### config.mk
export PLATFORM = ihp-sg13g2
export DESIGN_NAME = idma_pow2_rsp_merger
export DESIGN_NICKNAME = d
export VERILOG_FILES = /design/src/rtl/idma_pow2_rsp_merger.sv
export SDC_FILE = /design/constraint.sdc
export NUM_CORES = 1
export LEC_CHECK = 0
export BUFFER_PORTS_ARGS = -buffer_cell sg13g2_buf_2
export CORE_ASPECT_RATIO = 1.2
export CORE_MARGIN = 22
export CORE_UTILIZATION = 48
export DETAILED_ROUTE_END_ITERATION = 10
export GPL_TIMING_DRIVEN = 0
export PLACE_DENSITY = 0.69
export SETUP_SLACK_MARGIN = 0.15
export SKIP_CTS_REPAIR_TIMING = 1
export SYNTH_ARGS = -nofsm -noshare
export SYNTH_HDL_FRONTEND = slang
export SYNTH_SLANG_ARGS = --single-unit
export TNS_END_PERCENT = 10
### constraint.sdc
create_clock -name clk_i -period 1.4 [get_ports clk_i]
set_input_delay 0.14 -clock clk_i [delete_from_list [all_inputs] [get_ports clk_i]]
set_output_delay 0.14 -clock clk_i [all_outputs]
set_load 0.01 [all_outputs]
### src/rtl/idma_pow2_rsp_merger.sv
// rtl/idma_pow2_rsp_merger.sv - collects the N piece responses of a pow2-split transfer into one response
// Optional: define IDMA_RSP_MERGER_ERR_CNT_EN to add err_cnt_o (error pieces in the current transfer).
module idma_pow2_rsp_merger #(
  parameter int unsigned PieceCntWidth = 8,
  parameter int unsigned CntFifoDepth  = 4
) (
  input  logic                     clk_i,
  input  logic                     rst_ni,
  input  logic                     cnt_valid_i,
  output logic                     cnt_ready_o,
  input  logic [PieceCntWidth-1:0] cnt_i,
  input  logic                     rsp_valid_i,
  output logic                     rsp_ready_o,
  input  logic [1:0]               rsp_i,
  output logic                     merged_valid_o,
  input  logic                     merged_ready_i,
  output logic [1:0]               merged_rsp_o,
`ifdef IDMA_RSP_MERGER_ERR_CNT_EN
  output logic                     busy_o,
  output logic [PieceCntWidth-1:0] err_cnt_o
`else
  output logic                     busy_o
`endif
);

  localparam int unsigned PtrW = $clog2(CntFifoDepth);
  localparam logic [PieceCntWidth-1:0] CntOne = PieceCntWidth'(1);

  typedef enum logic [1:0] {IDLE, COLLECT, EMIT} state_e;

  state_e                   state_q, state_d;
  logic [PieceCntWidth-1:0] fifo_mem [CntFifoDepth];
  logic [PtrW:0]            wr_ptr_q, rd_ptr_q;
  logic                     fifo_empty, fifo_full, push, pop;
  logic [PieceCntWidth-1:0] head, remaining_q, remaining_d;
  logic                     err_seen_q, err_seen_d, all_ex_q, all_ex_d;
  logic [1:0]               merged_rsp_q, merged_rsp_d;
  logic                     rsp_hs;

  // Extra pointer MSB distinguishes full from empty when the indices match.
  assign fifo_empty  = (wr_ptr_q == rd_ptr_q);
  assign fifo_full   = (wr_ptr_q[PtrW] != rd_ptr_q[PtrW]) &&
                       (wr_ptr_q[PtrW-1:0] == rd_ptr_q[PtrW-1:0]);
  assign cnt_ready_o = !fifo_full;
  assign push        = cnt_valid_i && !fifo_full;
  assign head        = fifo_mem[rd_ptr_q[PtrW-1:0]];

  always_ff @(posedge clk_i) begin
    if (push) fifo_mem[wr_ptr_q[PtrW-1:0]] <= cnt_i;
  end

  always_ff @(posedge clk_i or negedge rst_ni) begin
    if (!rst_ni) begin
      state_q      <= IDLE;
      wr_ptr_q     <= '0;
      rd_ptr_q     <= '0;
      remaining_q  <= '0;
      err_seen_q   <= 1'b0;
      all_ex_q     <= 1'b0;
      merged_rsp_q <= 2'b00;
    end else begin
      state_q      <= state_d;
      remaining_q  <= remaining_d;
      err_seen_q   <= err_seen_d;
      all_ex_q     <= all_ex_d;
      merged_rsp_q <= merged_rsp_d;
      if (push) wr_ptr_q <= wr_ptr_q + 1'b1;
      if (pop)  rd_ptr_q <= rd_ptr_q + 1'b1;
    end
  end

  always_comb begin
    state_d      = state_q;
    remaining_d  = remaining_q;
    err_seen_d   = err_seen_q;
    all_ex_d     = all_ex_q;
    merged_rsp_d = merged_rsp_q;
    pop          = 1'b0;
    rsp_hs       = 1'b0;
    case (state_q)
      IDLE: begin
        if (!fifo_empty) pop = 1'b1;
      end
      COLLECT: begin
        rsp_hs = rsp_valid_i;
        if (rsp_valid_i) begin
          remaining_d = remaining_q - CntOne;
          all_ex_d    = all_ex_q && (rsp_i == 2'b01);
          // The first error wins; otherwise EXOKAY only survives an all-EXOKAY run.
          if (!err_seen_q) begin
            if (rsp_i[1]) begin
              merged_rsp_d = rsp_i;
              err_seen_d   = 1'b1;
            end else begin
              merged_rsp_d = all_ex_d ? 2'b01 : 2'b00;
            end
          end
          if (remaining_q == CntOne) state_d = EMIT;
        end
      end
      EMIT: begin
        if (merged_ready_i) begin
          if (!fifo_empty) pop = 1'b1;
          else             state_d = IDLE;
        end
      end
      default: state_d = IDLE;
    endcase
    // Loading the next transfer is shared by IDLE and a completing EMIT.
    if (pop) begin
      state_d      = COLLECT;
      remaining_d  = (head == '0) ? CntOne : head;
      err_seen_d   = 1'b0;
      all_ex_d     = 1'b1;
      merged_rsp_d = 2'b00;
    end
  end

`ifdef IDMA_RSP_MERGER_ERR_CNT_EN
  logic [PieceCntWidth-1:0] err_cnt_q;

  always_ff @(posedge clk_i or negedge rst_ni) begin
    if (!rst_ni)                  err_cnt_q <= '0;
    else if (pop)                 err_cnt_q <= '0;
    else if (rsp_hs && rsp_i[1])  err_cnt_q <= err_cnt_q + CntOne;
  end

  assign err_cnt_o = err_cnt_q;
`endif

  assign rsp_ready_o    = (state_q == COLLECT);
  assign merged_valid_o = (state_q == EMIT);
  assign merged_rsp_o   = merged_rsp_q;
  assign busy_o         = !fifo_empty || (state_q != IDLE);

endmodule

---- Word-level counts from Yosys, hierarchy flattened ----
Memories as Yosys holds them, arrays and structs flattened.
Cells that the tools add are included.
cells by class
  multiplexer cells ....................... 29
  equality and inequality tests ........... 13
  add/subtract/negate cells ............... 3
  reduce and logical (&&, ||, !) cells .... 14
operators by type and width
  kind                 count
  $mux 8               4
  $mux 2               10
  $mux 1               13
  $ne 3x1->1 const B   3
  $eq 8x1->1 const B   1
  $logic_not 8->1      1
  $sub 8x1->8 const B  1
  $add 3x1->3 const B  2
  $pmux 2 s3           1
  $reduce_bool 2->1    3
  $reduce_and 5->1     1
  $eq 2x1->1 const B   2
  $ne 2x2->1 const B   2
  $eq 3x3->1           1
  $logic_and 1x1->1    3
  $ne 3x2->1 const B   1
  $reduce_and 3->1     1
  $eq 2x2->1           1
  $eq 2x2->1 const B   1
  $logic_not 1->1      2
  $logic_not 2->1      1
  $pmux 1 s2           1
  $reduce_and 2->1     1
  $logic_or 1x1->1     1
  $ne 1x1->1           1
storage, ports and cells
  bits of input ports ..................... 15
  RAM bits ................................ 32
  bits in registers ....................... 20
  memories ................................ 1
  output and inout bits ................... 6
  logic and storage cells ................. 67
memory list
  name      words  width  rd ports  clocked after Yosys merged registers in  wr ports  RTL line  text
  fifo_mem  4      8      1         0                                        1         32        logic [PieceCntWidth-1:0] fifo_mem [CntFifoDepth];

---- Longest topological paths before layout ----
Gate-level depths: netlist of run 1.
  depth after elaboration ................. 8
  depth in mapped cells ................... 6
  depth with buffers taken out ............ 5

---- Worst setup path after synthesis of run 1 ----
Ideal clock, no wire load.
  path kind ............................... register -> register
  from .................................... register wr_ptr_q[0]
  to ...................................... memory fifo_mem[1][0]
  library setup time ...................... 0.122 ns
  required time ........................... 1.278 ns
  period minus slack after synthesis ...... 1.143 ns
  slack ................................... 0.257 ns
  path buffers ............................ 1
  data arrival time ....................... 1.022 ns
  cell stages (with the launch flop) ...... 7
  cells stage by stage .................... dfrbpq_1 > xnor2_1 > nand3_1 > nand3_1 > or2_1 > buf_8 > mux2_1
between the ends
  cells in the longest elaborated chain, start to end .. 6
RTL lines
  what                          RTL line  text
  start, declared               33        logic [PtrW:0] wr_ptr_q, rd_ptr_q;
  start signal, assigned        67        if (push) wr_ptr_q <= wr_ptr_q + 1'b1;
  $eq 2x2->1                    43        (wr_ptr_q[PtrW-1:0] == rd_ptr_q[PtrW-1:0]);
  $logic_and 1x1->1             42        assign fifo_full = (wr_ptr_q[PtrW] != rd_ptr_q[PtrW]) &&
  $logic_not 1->1               n/a
  via cnt_ready_o               10        output logic cnt_ready_o,
  $logic_and 1x1->1             45        assign push = cnt_valid_i && !fifo_full;
  $mux 1                        49        if (push) fifo_mem[wr_ptr_q[PtrW-1:0]] <= cnt_i;
  $mux 1 (implied by the code)  49
  end, declared                 32
The timed path passes the listed nets, and every way through them passes these cells.

---- Final worst setup path of run 1 ----
  from .................................... register rd_ptr_q[1]
  to ...................................... register remaining_q[0]
between the ends
  cells in the longest elaborated chain, start to end .. 6
  elaborated cells between the ends (all ways) .. 11
  classes of those cells .................. 1 x eq/ne; 5 x mux; 4 x reduce/logical; 1 x memory
RTL lines
  what                                RTL line  text
  start, declared                     33
  start signal, assigned              68        if (pop) rd_ptr_q <= rd_ptr_q + 1'b1;
  $eq 3x3->1                          41        assign fifo_empty = (wr_ptr_q == rd_ptr_q);
  $mux 1                              82, 103
  $mux 1                              102       if (merged_ready_i) begin
  $pmux 1 s2                          80        case (state_q)
  $reduce_bool 2->1 (no source line)  n/a
  $reduce_and 2->1 (no source line)   n/a
  end signal, assigned                63        remaining_q <= remaining_d;
  end, declared                       35        logic [PieceCntWidth-1:0] head, remaining_q, remaining_d;
Parallel ways exist; a longest one is shown, timed or not.
A chain may end at the register's enable or synchronous reset.

==> results of run 1 <==
## power by group
group | switching (mW) | internal (mW)
clock | 0.316 | 0.245
sequential | 0.305 | 3.02
combinational | 0.706 | 1.10
## per-layer routing
layer,track usage,vias to the layer above
Metal1,-,814
Metal2,0.1372,695
Metal3,0.07302,19
Metal4,0,0
Metal5,0,-
## stage by stage
stage	hold WS (ns)	std cells	cell area [um^2]	setup slack [ns]	TNS, ns
floorplan	0.2194	210	4603	0.2568	0
global placement	0.2802	230	4785	0.07518	0
detailed placement	0.2807	238	4843	-0.1721	-0.9411
CTS	0.07049	251	4995	-0.1971	-1.098
global route	0.06752	256	5115	0.06494	0
finish	0.08053	256	5115	0.1142	0
## flip-flops by register name, summed over array words and instances (netlist names)
signal / count
merged_rsp_o: 2
err_seen_q: 1
fifo_mem: 32
remaining_q: 8
rd_ptr_q: 3
all_ex_q: 1
wr_ptr_q: 3
state_q: 2
## cells in the final DEF (no fill, tap or decap), types with 3 or more instances in the layout
cell type,Yosys,routed
nor4_1,3,3
buf_4,1,13
buf_1,0,6
and2_1,4,4
nor3_2,2,3
mux4_1,8,8
mux2_1,34,34
xor2_1,7,7
xnor2_1,8,8
a21oi_1,7,7
dfrbpq_1,52,50
inv_1,6,10
nor2_1,5,5
buf_8,2,5
nand3_1,5,5
o21ai_1,8,8
tiehi,1,32
buf_2,4,25
nor2b_1,3,3
## how the worst min path moves through the flow
| stage | slack (ns) | end | cells after the start | start |
|---|---|---|---|---|
| floorplan | 0.22 | all_ex_q$_DFFE_PN0P_ | 1 | rsp_i[1] |
| finish | 0.08 | all_ex_q$_DFFE_PN0P_ | 2 | rsp_i[1] |
| detailed placement | 0.28 | merged_rsp_o[1]$_DFFE_PN0P_ | 2 | merged_rsp_o[1]$_DFFE_PN0P_ |
| CTS | 0.07 | all_ex_q$_DFFE_PN0P_ | 2 | rsp_i[1] |
| global placement | 0.28 | merged_rsp_o[1]$_DFFE_PN0P_ | 2 | merged_rsp_o[1]$_DFFE_PN0P_ |
| global route | 0.07 | all_ex_q$_DFFE_PN0P_ | 2 | rsp_i[1] |
## cell type report
cell class	count	area (um^2)
multi-input cells	113	1700
flip-flops and latches	52	2551
plain buffers	7	97.98
clock buffers	9	130.6
fillers	455	3752
inverters	6	32.66
repair buffers	33	348.4
clock inverters	4	21.77
tie cells	32	232.2
## cells by family (layout without fill, tap and decap cells)
| group | Yosys count | in the layout |
|---|---|---|
| XOR/XNOR | 15 | 15 |
| flip-flops | 52 | 52 |
| other | 1 | 32 |
| AO/OA/AOI/OAI | 18 | 18 |
| multiplexers | 42 | 42 |
| buffers and inverters | 13 | 59 |
| AND/OR/NAND/NOR | 38 | 38 |
==> results.md, run 1 <==
- Post-route DRC: 0
- Synth unique cells: 29
- Period minus WS final: 1.286 ns
- Slowest CP cell: or4_1
- Top-count cell post-synth: dfrbpq_1
- Seq cells post-synth: 52
- Status: finished clean
- Final Core Density: 0.5768
- Worst path required time: 1.52 ns
- Critical Path Source: rd_ptr_q[1]$_DFFE_PN0P_
- Final hold violations: 0
- Area share of xor/xnor cells in the synthesized design: 0.04973
- Height of the die: 148.6 um
- Reg2Reg Depth: 7
- Layout area overhead: 16.83%
- N_diodes: 0
- Clock slew at reported path FFs: 0.05 ns
- Clock Latency Late Sink: 0.24 ns
- CP endpoint kind: flip-flop
- Vias in the first global route: 1600
- # Taps: 0
- Total Wirelength: 6836 um
- DR iter-0 viols: 91
- RR Endpoint: remaining_q[0]$_DFFE_PN0P_
- Clk sinks: 52
- Final HPWL DP: 5055 um
- Die Wd: 131.2 um
- CTS tree: done
- Largest family of logic cells by synthesized area: multiplexers
- Crit path max-delay family: simple AND/OR/NAND/NOR gates
- Critical Path Stages: 7
- Total Power: 5.697 mW
- Post-Syn Instances: 179
- 1st-pass router iterations: 4
- Slew headroom: 0.9086
- Synth cell count leaders: 52 x dfrbpq_1, 34 x mux2_1, 8 x mux4_1, 8 x o21ai_1, 8 x xnor2_1
- Most used DFF post-synth: dfrbpq_1
- Crit-path cells: buf_2 > buf_2 > mux4_1 > or4_1 > nor4_1 > nor3_1 > a21oi_1
- Post-synth top area share: 0.5819
- Compound-Gate Fraction of Synth Area: 0.03894
- Metal3 Wirelength: 2865 um
- H-tree levels: 3
- Cts bufs inserted: 9
- Drt wl/cell: 26.70 um
- Site Rows: 27
- Routed vias: 1528
- Die Area: 19500 um^2
- Hold WC Path Type: input port to flip-flop
- Deepest clock path buffer count: 2
- Pin count of the biggest net entering global routing: 9
- Gpl congestion: 0.4883
- Average size of a mapped cell: 24.46 um^2
- Max Slew Vio Count: 0
- R2r setup slk: 0.11 ns
- Critical R2R Launch: rd_ptr_q[1]$_DFFE_PN0P_
- Syn. warnings: 1
- Critical path arrival: 1.41 ns
- P_leak: 266.9 nW
- Cell area after synthesis: 4378 um^2
- Ratio of cells with drive above 1 in the final layout: 0.1953
- Achievable Freq: 0.7778 GHz
- Maxcap violations: 0
- Post-synthesis sequential area ratio: 0.5819
- Worst path buffer plus inverter count: 2
- Critical Path Source Type: flip-flop
- Core area: 8867 um^2
- Global-route wire length before repair: 10490 um
- Leading area contributor after synthesis: dfrbpq_1
- Final Cycle Share: 0.9184
- Gr ovfl total: 0
- DRT antenna net count: 0
- Metal2 wire length: 3883 um
- CP endpoint: remaining_q[0]$_DFFE_PN0P_
- Num ports: 21
- Area contributors post-synth: dfrbpq_1 58%, mux2_1 14%, mux4_1 7.0%
- Pwr dens: 1114 nW/um^2
- Vias per cell: 5.969
- Initial Util: 0.4938
- Final setup viols: 0
- CP max FO: 8
- Gr usage total: 0.05037
- Simple-Gate Fraction of Synth Area: 0.08744
- Top Layer Used: Metal4
- Kind of critical path: flip-flop to flip-flop
- Detail Route Metal4 WL: 88 um
- Worst vdd ir: 7488 uV
- Fin nets: 269
- Worst path most repeated cell: buf_2
- Initial antenna violation count: 0
- CP peak stage delay: 0.21 ns
- Port Buffers: 20
- Root buf cell: buf_4
- RSZ-0062 raised after global routing: true
- Post-synthesis mux area share: 0.2105
- Max-fanout violation count: 0
- Pin slew with the least headroom to its limit: 0.2291 ns
- Clk_skew: 0.003254 ns
(Power assumes the default switching activity.)
==> run 2: changes to the inputs <==
- clock period: 1.4 -> 1.38 ns (I/O delays scaled with it)
==> run 2 against run 1 <==
  * Setup slack better by 0.046 ns
  * Wire length is 0.28% higher
  * First-iteration DRC count fell by 13%
  * Critical path depth is the same
  * Sequential power barely moved
  * Core utilization is 0.20 points higher
  * Critical path type unchanged
==> results.md, run 2 (synthesized netlist as in run 1, its figures left out) <==
- Status: finished clean
- Number of fill cells: 452
- Max Slew Vio Count: 0
- Core area: 8867 um^2
- Fin cells: 258
- Commonest non-fill, non-tap cells in the layout: 49 x dfrbpq_1, 34 x mux2_1, 32 x tiehi
- Vias in the first global route: 1600
- Max-fanout violation count: 0
- RR Endpoint: remaining_q[0]$_DFFE_PN0P_
- Layout area overhead: 17.24%
- CP max FO: 8
- Port Buffers: 20
- RSZ-0062 raised after global routing: true
- Hold_sp: rsp_i[1]
- Reg2Reg Depth: 7
- Gr ovfl total: 0
- Worst path required time: 1.50 ns
- Final HPWL DP: 5055 um
- Cts bufs inserted: 9
- Final setup viols: 0
- Site Rows: 27
- Critical R2R Launch: rd_ptr_q[0]$_DFFE_PN0P_
- Critical Path Source Type: flip-flop
- Pwr dens: 1129 nW/um^2
- Achievable Freq: 0.8199 GHz
- Routed vias: 1526
- Gpl congestion: 0.4883
- Maxcap violations: 0
- Fin nets: 271
- Total Wirelength: 6855 um
- Period minus WS final: 1.220 ns
- DP Area: 4843 um^2
- CP endpoint kind: flip-flop
- Global-route wire length before repair: 10490 um
- Hold path cells: 2
- N_diodes: 0
- CTS tree: done
- Slew headroom: 0.9128
- Most common cell after layout, fill and taps aside: dfrbpq_1
- Final Cycle Share: 0.8838
- Drt wl/cell: 26.57 um
- Initial antenna violation count: 0
- Die Area: 19500 um^2
- DRT antenna net count: 0
- Clk sinks: 52
- Hold WC Path Type: input port to flip-flop
- Num ports: 21
- 1st-pass router iterations: 3
- Ratio of cells with drive above 1 in the final layout: 0.2016
- Post-placement cell count: 238
- H-tree levels: 3
- P_leak: 265.8 nW
- Vias per cell: 5.915
- # Taps: 0
- R2r setup slk: 0.16 ns
- Initial Util: 0.4938
- Multi-input gate area: 1711 um^2
- Gr usage total: 0.05037
- Clk_skew: 0.002292 ns
- Worst hold endpoint: all_ex_q$_DFFE_PN0P_
- Root buf cell: buf_4
- Clock Latency Late Sink: 0.24 ns
- Worst vdd ir: 7437 uV
- Deepest clock path buffer count: 2
- Die Wd: 131.2 um
- Max reg flops: 32
- Flip-flop and latch area: 2553 um^2
- Post-route DRC: 0
- Kind of critical path: flip-flop to flip-flop
- Pin count of the biggest net entering global routing: 9
- Critical path arrival: 1.34 ns
- Pin slew with the least headroom to its limit: 0.2187 ns
- DR iter-0 viols: 79
- Finished Cell Area: 5133 um^2
- Height of the die: 148.6 um
- Clock slew at reported path FFs: 0.05 ns
- Final hold violations: 0
-- run 2: cell count changes in the layout (fill, tap and decap cells not counted) --
| cell | previous run | this run |
|---|---|---|
| buf_1 | 6 | 8 |
| buf_4 | 13 | 14 |
| buf_8 | 5 | 4 |
| dfrbpq_1 | 50 | 49 |
| dfrbpq_2 | 2 | 3 |
| nor4_1 | 3 | 2 |
| nor4_2 | 0 | 1 |
-- run 2: layout make-up --
class	count	area share
inverter	6	0.006363
tie	32	0.04525
clock buffer	9	0.02545
timing repair buffer	35	0.06893
buffer	7	0.01909
clock inverter	4	0.004242
multi-input combinational	113	0.3333
sequential	52	0.4973
-- run 2: per-layer routing --
layer,global-route usage,wire [um],vias to the layer above
Metal5,0,0,-
Metal4,0,70,0
Metal3,0.07302,2827,17
Metal2,0.1372,3957,691
Metal1,-,-,818
-- run 2: worst max-delay path, stage by stage (launching register included) --
cell and delay [ns]:
dfrbpq_2 0.21, buf_8 0.09, buf_8 0.10, mux4_1 0.25, or4_1 0.23, nor4_2 0.10
nor3_1 0.07, a21oi_1 0.06
-- run 2: worst max-delay path by stage --
stage | cells after the start | from | to
floorplan | 6 | wr_ptr_q[0]$_DFFE_PN0P_ | fifo_mem[1][0]$_DFFE_PP_
global placement | 5 | wr_ptr_q[1]$_DFFE_PN0P_ | fifo_mem[0][1]$_DFFE_PP_
detailed placement | 7 | rd_ptr_q[0]$_DFFE_PN0P_ | remaining_q[0]$_DFFE_PN0P_
CTS | 7 | rd_ptr_q[0]$_DFFE_PN0P_ | remaining_q[0]$_DFFE_PN0P_
global route | 8 | rd_ptr_q[1]$_DFFE_PN0P_ | remaining_q[7]$_DFFE_PN0P_
finish | 7 | rd_ptr_q[0]$_DFFE_PN0P_ | remaining_q[0]$_DFFE_PN0P_
-- run 2: report_power, final --
group	total, mW	switching, mW	internal [mW]
Clock	0.572	0.323	0.249
Combinational	1.87	0.752	1.12
Sequential	3.35	0.286	3.07
Total	5.79	1.36	4.43
-- run 2: per-stage QoR --
| stage | TNS, ns | hold WS, ns | utilization | total power [mW] | worst slack, ns |
|---|---|---|---|---|---|
| floorplan | 0 | 0.2174 | - | 4.647 | 0.2368 |
| global placement | 0 | 0.2802 | 0.5396 | 5.003 | 0.05518 |
| detailed placement | -1.189 | 0.2807 | 0.5461 | 5.107 | -0.1921 |
| CTS | -1.371 | 0.06849 | 0.5633 | 5.676 | -0.2171 |
| global route | 0 | 0.06599 | 0.5789 | 6.054 | 0.1046 |
| finish | 0 | 0.07729 | 0.5789 | 5.795 | 0.1603 |
==> run 3: changes to the inputs <==
- ABC_AREA: unset -> 1
- PLACE_DENSITY: 0.69 -> 0.68
==> run 3 against run 2 <==
  * Global-route usage is 0.80 points higher
  * Register-to-register slack worse by 0.02 ns
  * Sequential cell count stayed put
  * Critical path type unchanged
  * Critical path depth is 5 higher
  * Clock power is 0.9% higher
  * Cell area is 11% higher
  * Highest routed layer unchanged
==> results.md, run 3 <==
- Post-Syn Instances: 295
- Root buf cell: buf_4
- Worst path buffer plus inverter count: 4
- Post-synth top area share: 0.5523
- Initial antenna violation count: 0
- Synth cell count leaders: 68 x nand2_1, 52 x dfrbpq_1, 48 x o21ai_1
- CP max FO: 8
- RSZ-0062 raised after global routing: true
- 1st-pass router iterations: 4
- Finished Cell Area: 5683 um^2
- Pin count of the biggest net entering global routing: 9
- Gr ovfl total: 0
- Slowest CP cell: dfrbpq_1
- Post-synthesis sequential area ratio: 0.5523
- Average size of a mapped cell: 15.63 um^2
- Pwr dens: 1062 nW/um^2
- Ratio of cells with drive above 1 in the final layout: 0.2060
- Cts bufs inserted: 9
- DR iter-0 viols: 133
- Top-count cell post-synth: nand2_1
- Final HPWL DP: 6268 um
- DP Area: 5120 um^2
- Syn. warnings: 1
- Final hold violations: 0
- Final Cycle Share: 0.8950
- CP endpoint kind: flip-flop
- Area contributors post-synth: dfrbpq_1 55%, nand2_1 11%, o21ai_1 9.4%
- Clk sinks: 52
- Final Core Density: 0.6014
- Critical R2R Launch: rd_ptr_q[1]$_DFFE_PN0P_
- Post-route DRC: 0
- CTS tree: done
- Max reg flops: 32
- Die Area: 20210 um^2
- Clock slew at reported path FFs: 0.05 ns
- Hold Slack: 0.07780 ns
- Max-fanout violation count: 0
- Clk_skew: 0.003391 ns
- Multi-input gate area: 1876 um^2
- # Taps: 0
- Layout area overhead: 23.21%
- Most common cell after layout, fill and taps aside: nand2_1
- Vias per cell: 5.364
- Deepest clock path buffer count: 2
- Height of the die: 151.4 um
- Worst path most repeated cell: nand2_1
- Achievable Freq: 0.8097 GHz
- Die Wd: 133.5 um
- H-tree levels: 3
- Worst hold endpoint: all_ex_q$_DFFE_PN0P_
- Flip-flop and latch area: 2556 um^2
- Maxcap violations: 0
- DRT antenna net count: 0
- Cell area after synthesis: 4612 um^2
- Total Wirelength: 8579 um
- Period minus WS final: 1.235 ns
- Synth unique cells: 26
- Critical Path Source Type: flip-flop
- Final setup viols: 0
- Slew headroom: 0.9003
- RR Endpoint: remaining_q[0]$_DFFE_PN0P_
- CP peak stage delay: 0.20 ns
- Clock Latency Late Sink: 0.23 ns
- Kind of critical path: flip-flop to flip-flop
- Setup_tns: 0 ns
- Hold WC Path Type: input port to flip-flop
- Global-route wire length before repair: 13090 um
- Site Rows: 28
- Gr usage total: 0.05833
- Number of fill cells: 531
- P_leak: 263.1 nW
- Routed vias: 2135
- Status: finished clean
- Vias in the first global route: 2111
- Initial Util: 0.4881
- Seq cells post-synth: 52
- Critical path arrival: 1.35 ns
- Port Buffers: 20
- Leading area contributor after synthesis: dfrbpq_1
- Worst path required time: 1.50 ns
- Hold_sp: rsp_i[1]
- R2r setup slk: 0.14 ns
- Reg2Reg Depth: 12
- Num ports: 21
- Hold path cells: 2
- Worst vdd ir: 12700 uV
- Pin slew with the least headroom to its limit: 0.2500 ns
- Core area: 9449 um^2
- Drt wl/cell: 21.56 um
- Max Slew Vio Count: 0
- Most used DFF post-synth: dfrbpq_1
- Gpl congestion: 0.4701
- N_diodes: 0
- Crit path max-delay family: simple AND/OR/NAND/NOR gates
- Commonest non-fill, non-tap cells in the layout: 64 x nand2_1, 48 x o21ai_1, 47 x dfrbpq_1
- Crit-path cells: buf_4 > buf_8 > buf_2 > buf_4 > nor3_1 > nor2_1 > nand2_1 > nor2_1 > nand2_1 > nand2_1 > nand2_1 > nand2_1
- Fin nets: 411
-- run 3: cell types whose count changed after synthesis, sizes merged, moves of 6 or more --
cell	change
nand2	+71
nor2	+27
mux4	-8
mux2	-34
o21ai	+40
nor3	+6
inv	+18
nand3	+7
-- run 3: area by class of cell --
class | count | share of cell area
inverters | 24 | 0.02331
clock buffers | 9 | 0.02299
clock inverters | 4 | 0.003831
tie cells | 32 | 0.04087
flip-flops and latches | 52 | 0.4499
plain buffers | 10 | 0.02746
repair buffers | 59 | 0.1015
multi-input cells | 208 | 0.3301
-- run 3: layer usage --
metal | track usage | routed length [um] | part of all wire
Metal3 | 0.08247 | 3382 | 0.39
Metal5 | 0 | 0 | 0
Metal2 | 0.1598 | 4974 | 0.58
Metal4 | 0 | 222 | 0.026
-- run 3: power by group --
| group | total [mW] | internal [mW] | switching [mW] |
|---|---|---|---|
| Sequential | 3.25 | 3.00 | 0.249 |
| Combinational | 2.21 | 1.01 | 1.20 |
| Clock | 0.577 | 0.249 | 0.327 |
| Total | 6.03 | 4.26 | 1.77 |
-- run 3: worst max path at each step --
stage / slack, ns / cells past startpoint / to / start
6_report: 0.14 / 12 / remaining_q[0]$_DFFE_PN0P_ / rd_ptr_q[1]$_DFFE_PN0P_
5_1_grt: 0.07 / 11 / fifo_mem[2][7]$_DFFE_PP_ / rd_ptr_q[0]$_DFFE_PN0P_
4_1_cts: -0.17 / 14 / remaining_q[0]$_DFFE_PN0P_ / rd_ptr_q[0]$_DFFE_PN0P_
3_5_place_dp: -0.15 / 14 / remaining_q[0]$_DFFE_PN0P_ / rd_ptr_q[0]$_DFFE_PN0P_
3_3_place_gp: 0.11 / 10 / remaining_q[0]$_DFFE_PN0P_ / rd_ptr_q[1]$_DFFE_PN0P_
2_1_floorplan: 0.34 / 8 / wr_ptr_q[2]$_DFFE_PN0P_ / wr_ptr_q[0]$_DFFE_PN0P_
-- run 3: stage by stage --
| stage | instances | worst slack, ns | power (mW) |
|---|---|---|---|
| floorplan | 326 | 0.3432 | 4.461 |
| global placement | 346 | 0.1124 | 4.896 |
| detailed placement | 360 | -0.1464 | 5.016 |
| CTS | 373 | -0.1657 | 5.591 |
| global route | 398 | 0.07306 | 6.379 |
| finish | 398 | 0.1449 | 6.033 |
-- run 3: cells by family after synthesis --
| kind of cell | count (synthesis) | synth area share |
|---|---|---|
| compound gates | 59 | 0.1188 |
| other cells | 1 | 0.001574 |
| simple gates | 140 | 0.2431 |
| buf+inv | 34 | 0.05586 |
| flops | 52 | 0.5523 |
| xor+xnor | 9 | 0.02832 |
-- run 3: worst reg2reg max path, stage delays in order (launching register included) --
cell and delay, ns:
dfrbpq_1 0.20, buf_4 0.12, buf_8 0.09, buf_2 0.09
buf_4 0.13, nor3_1 0.06, nor2_1 0.10, nand2_1 0.08
nor2_1 0.07, nand2_1 0.07, nand2_1 0.04, nand2_1 0.05
nand2_1 0.03
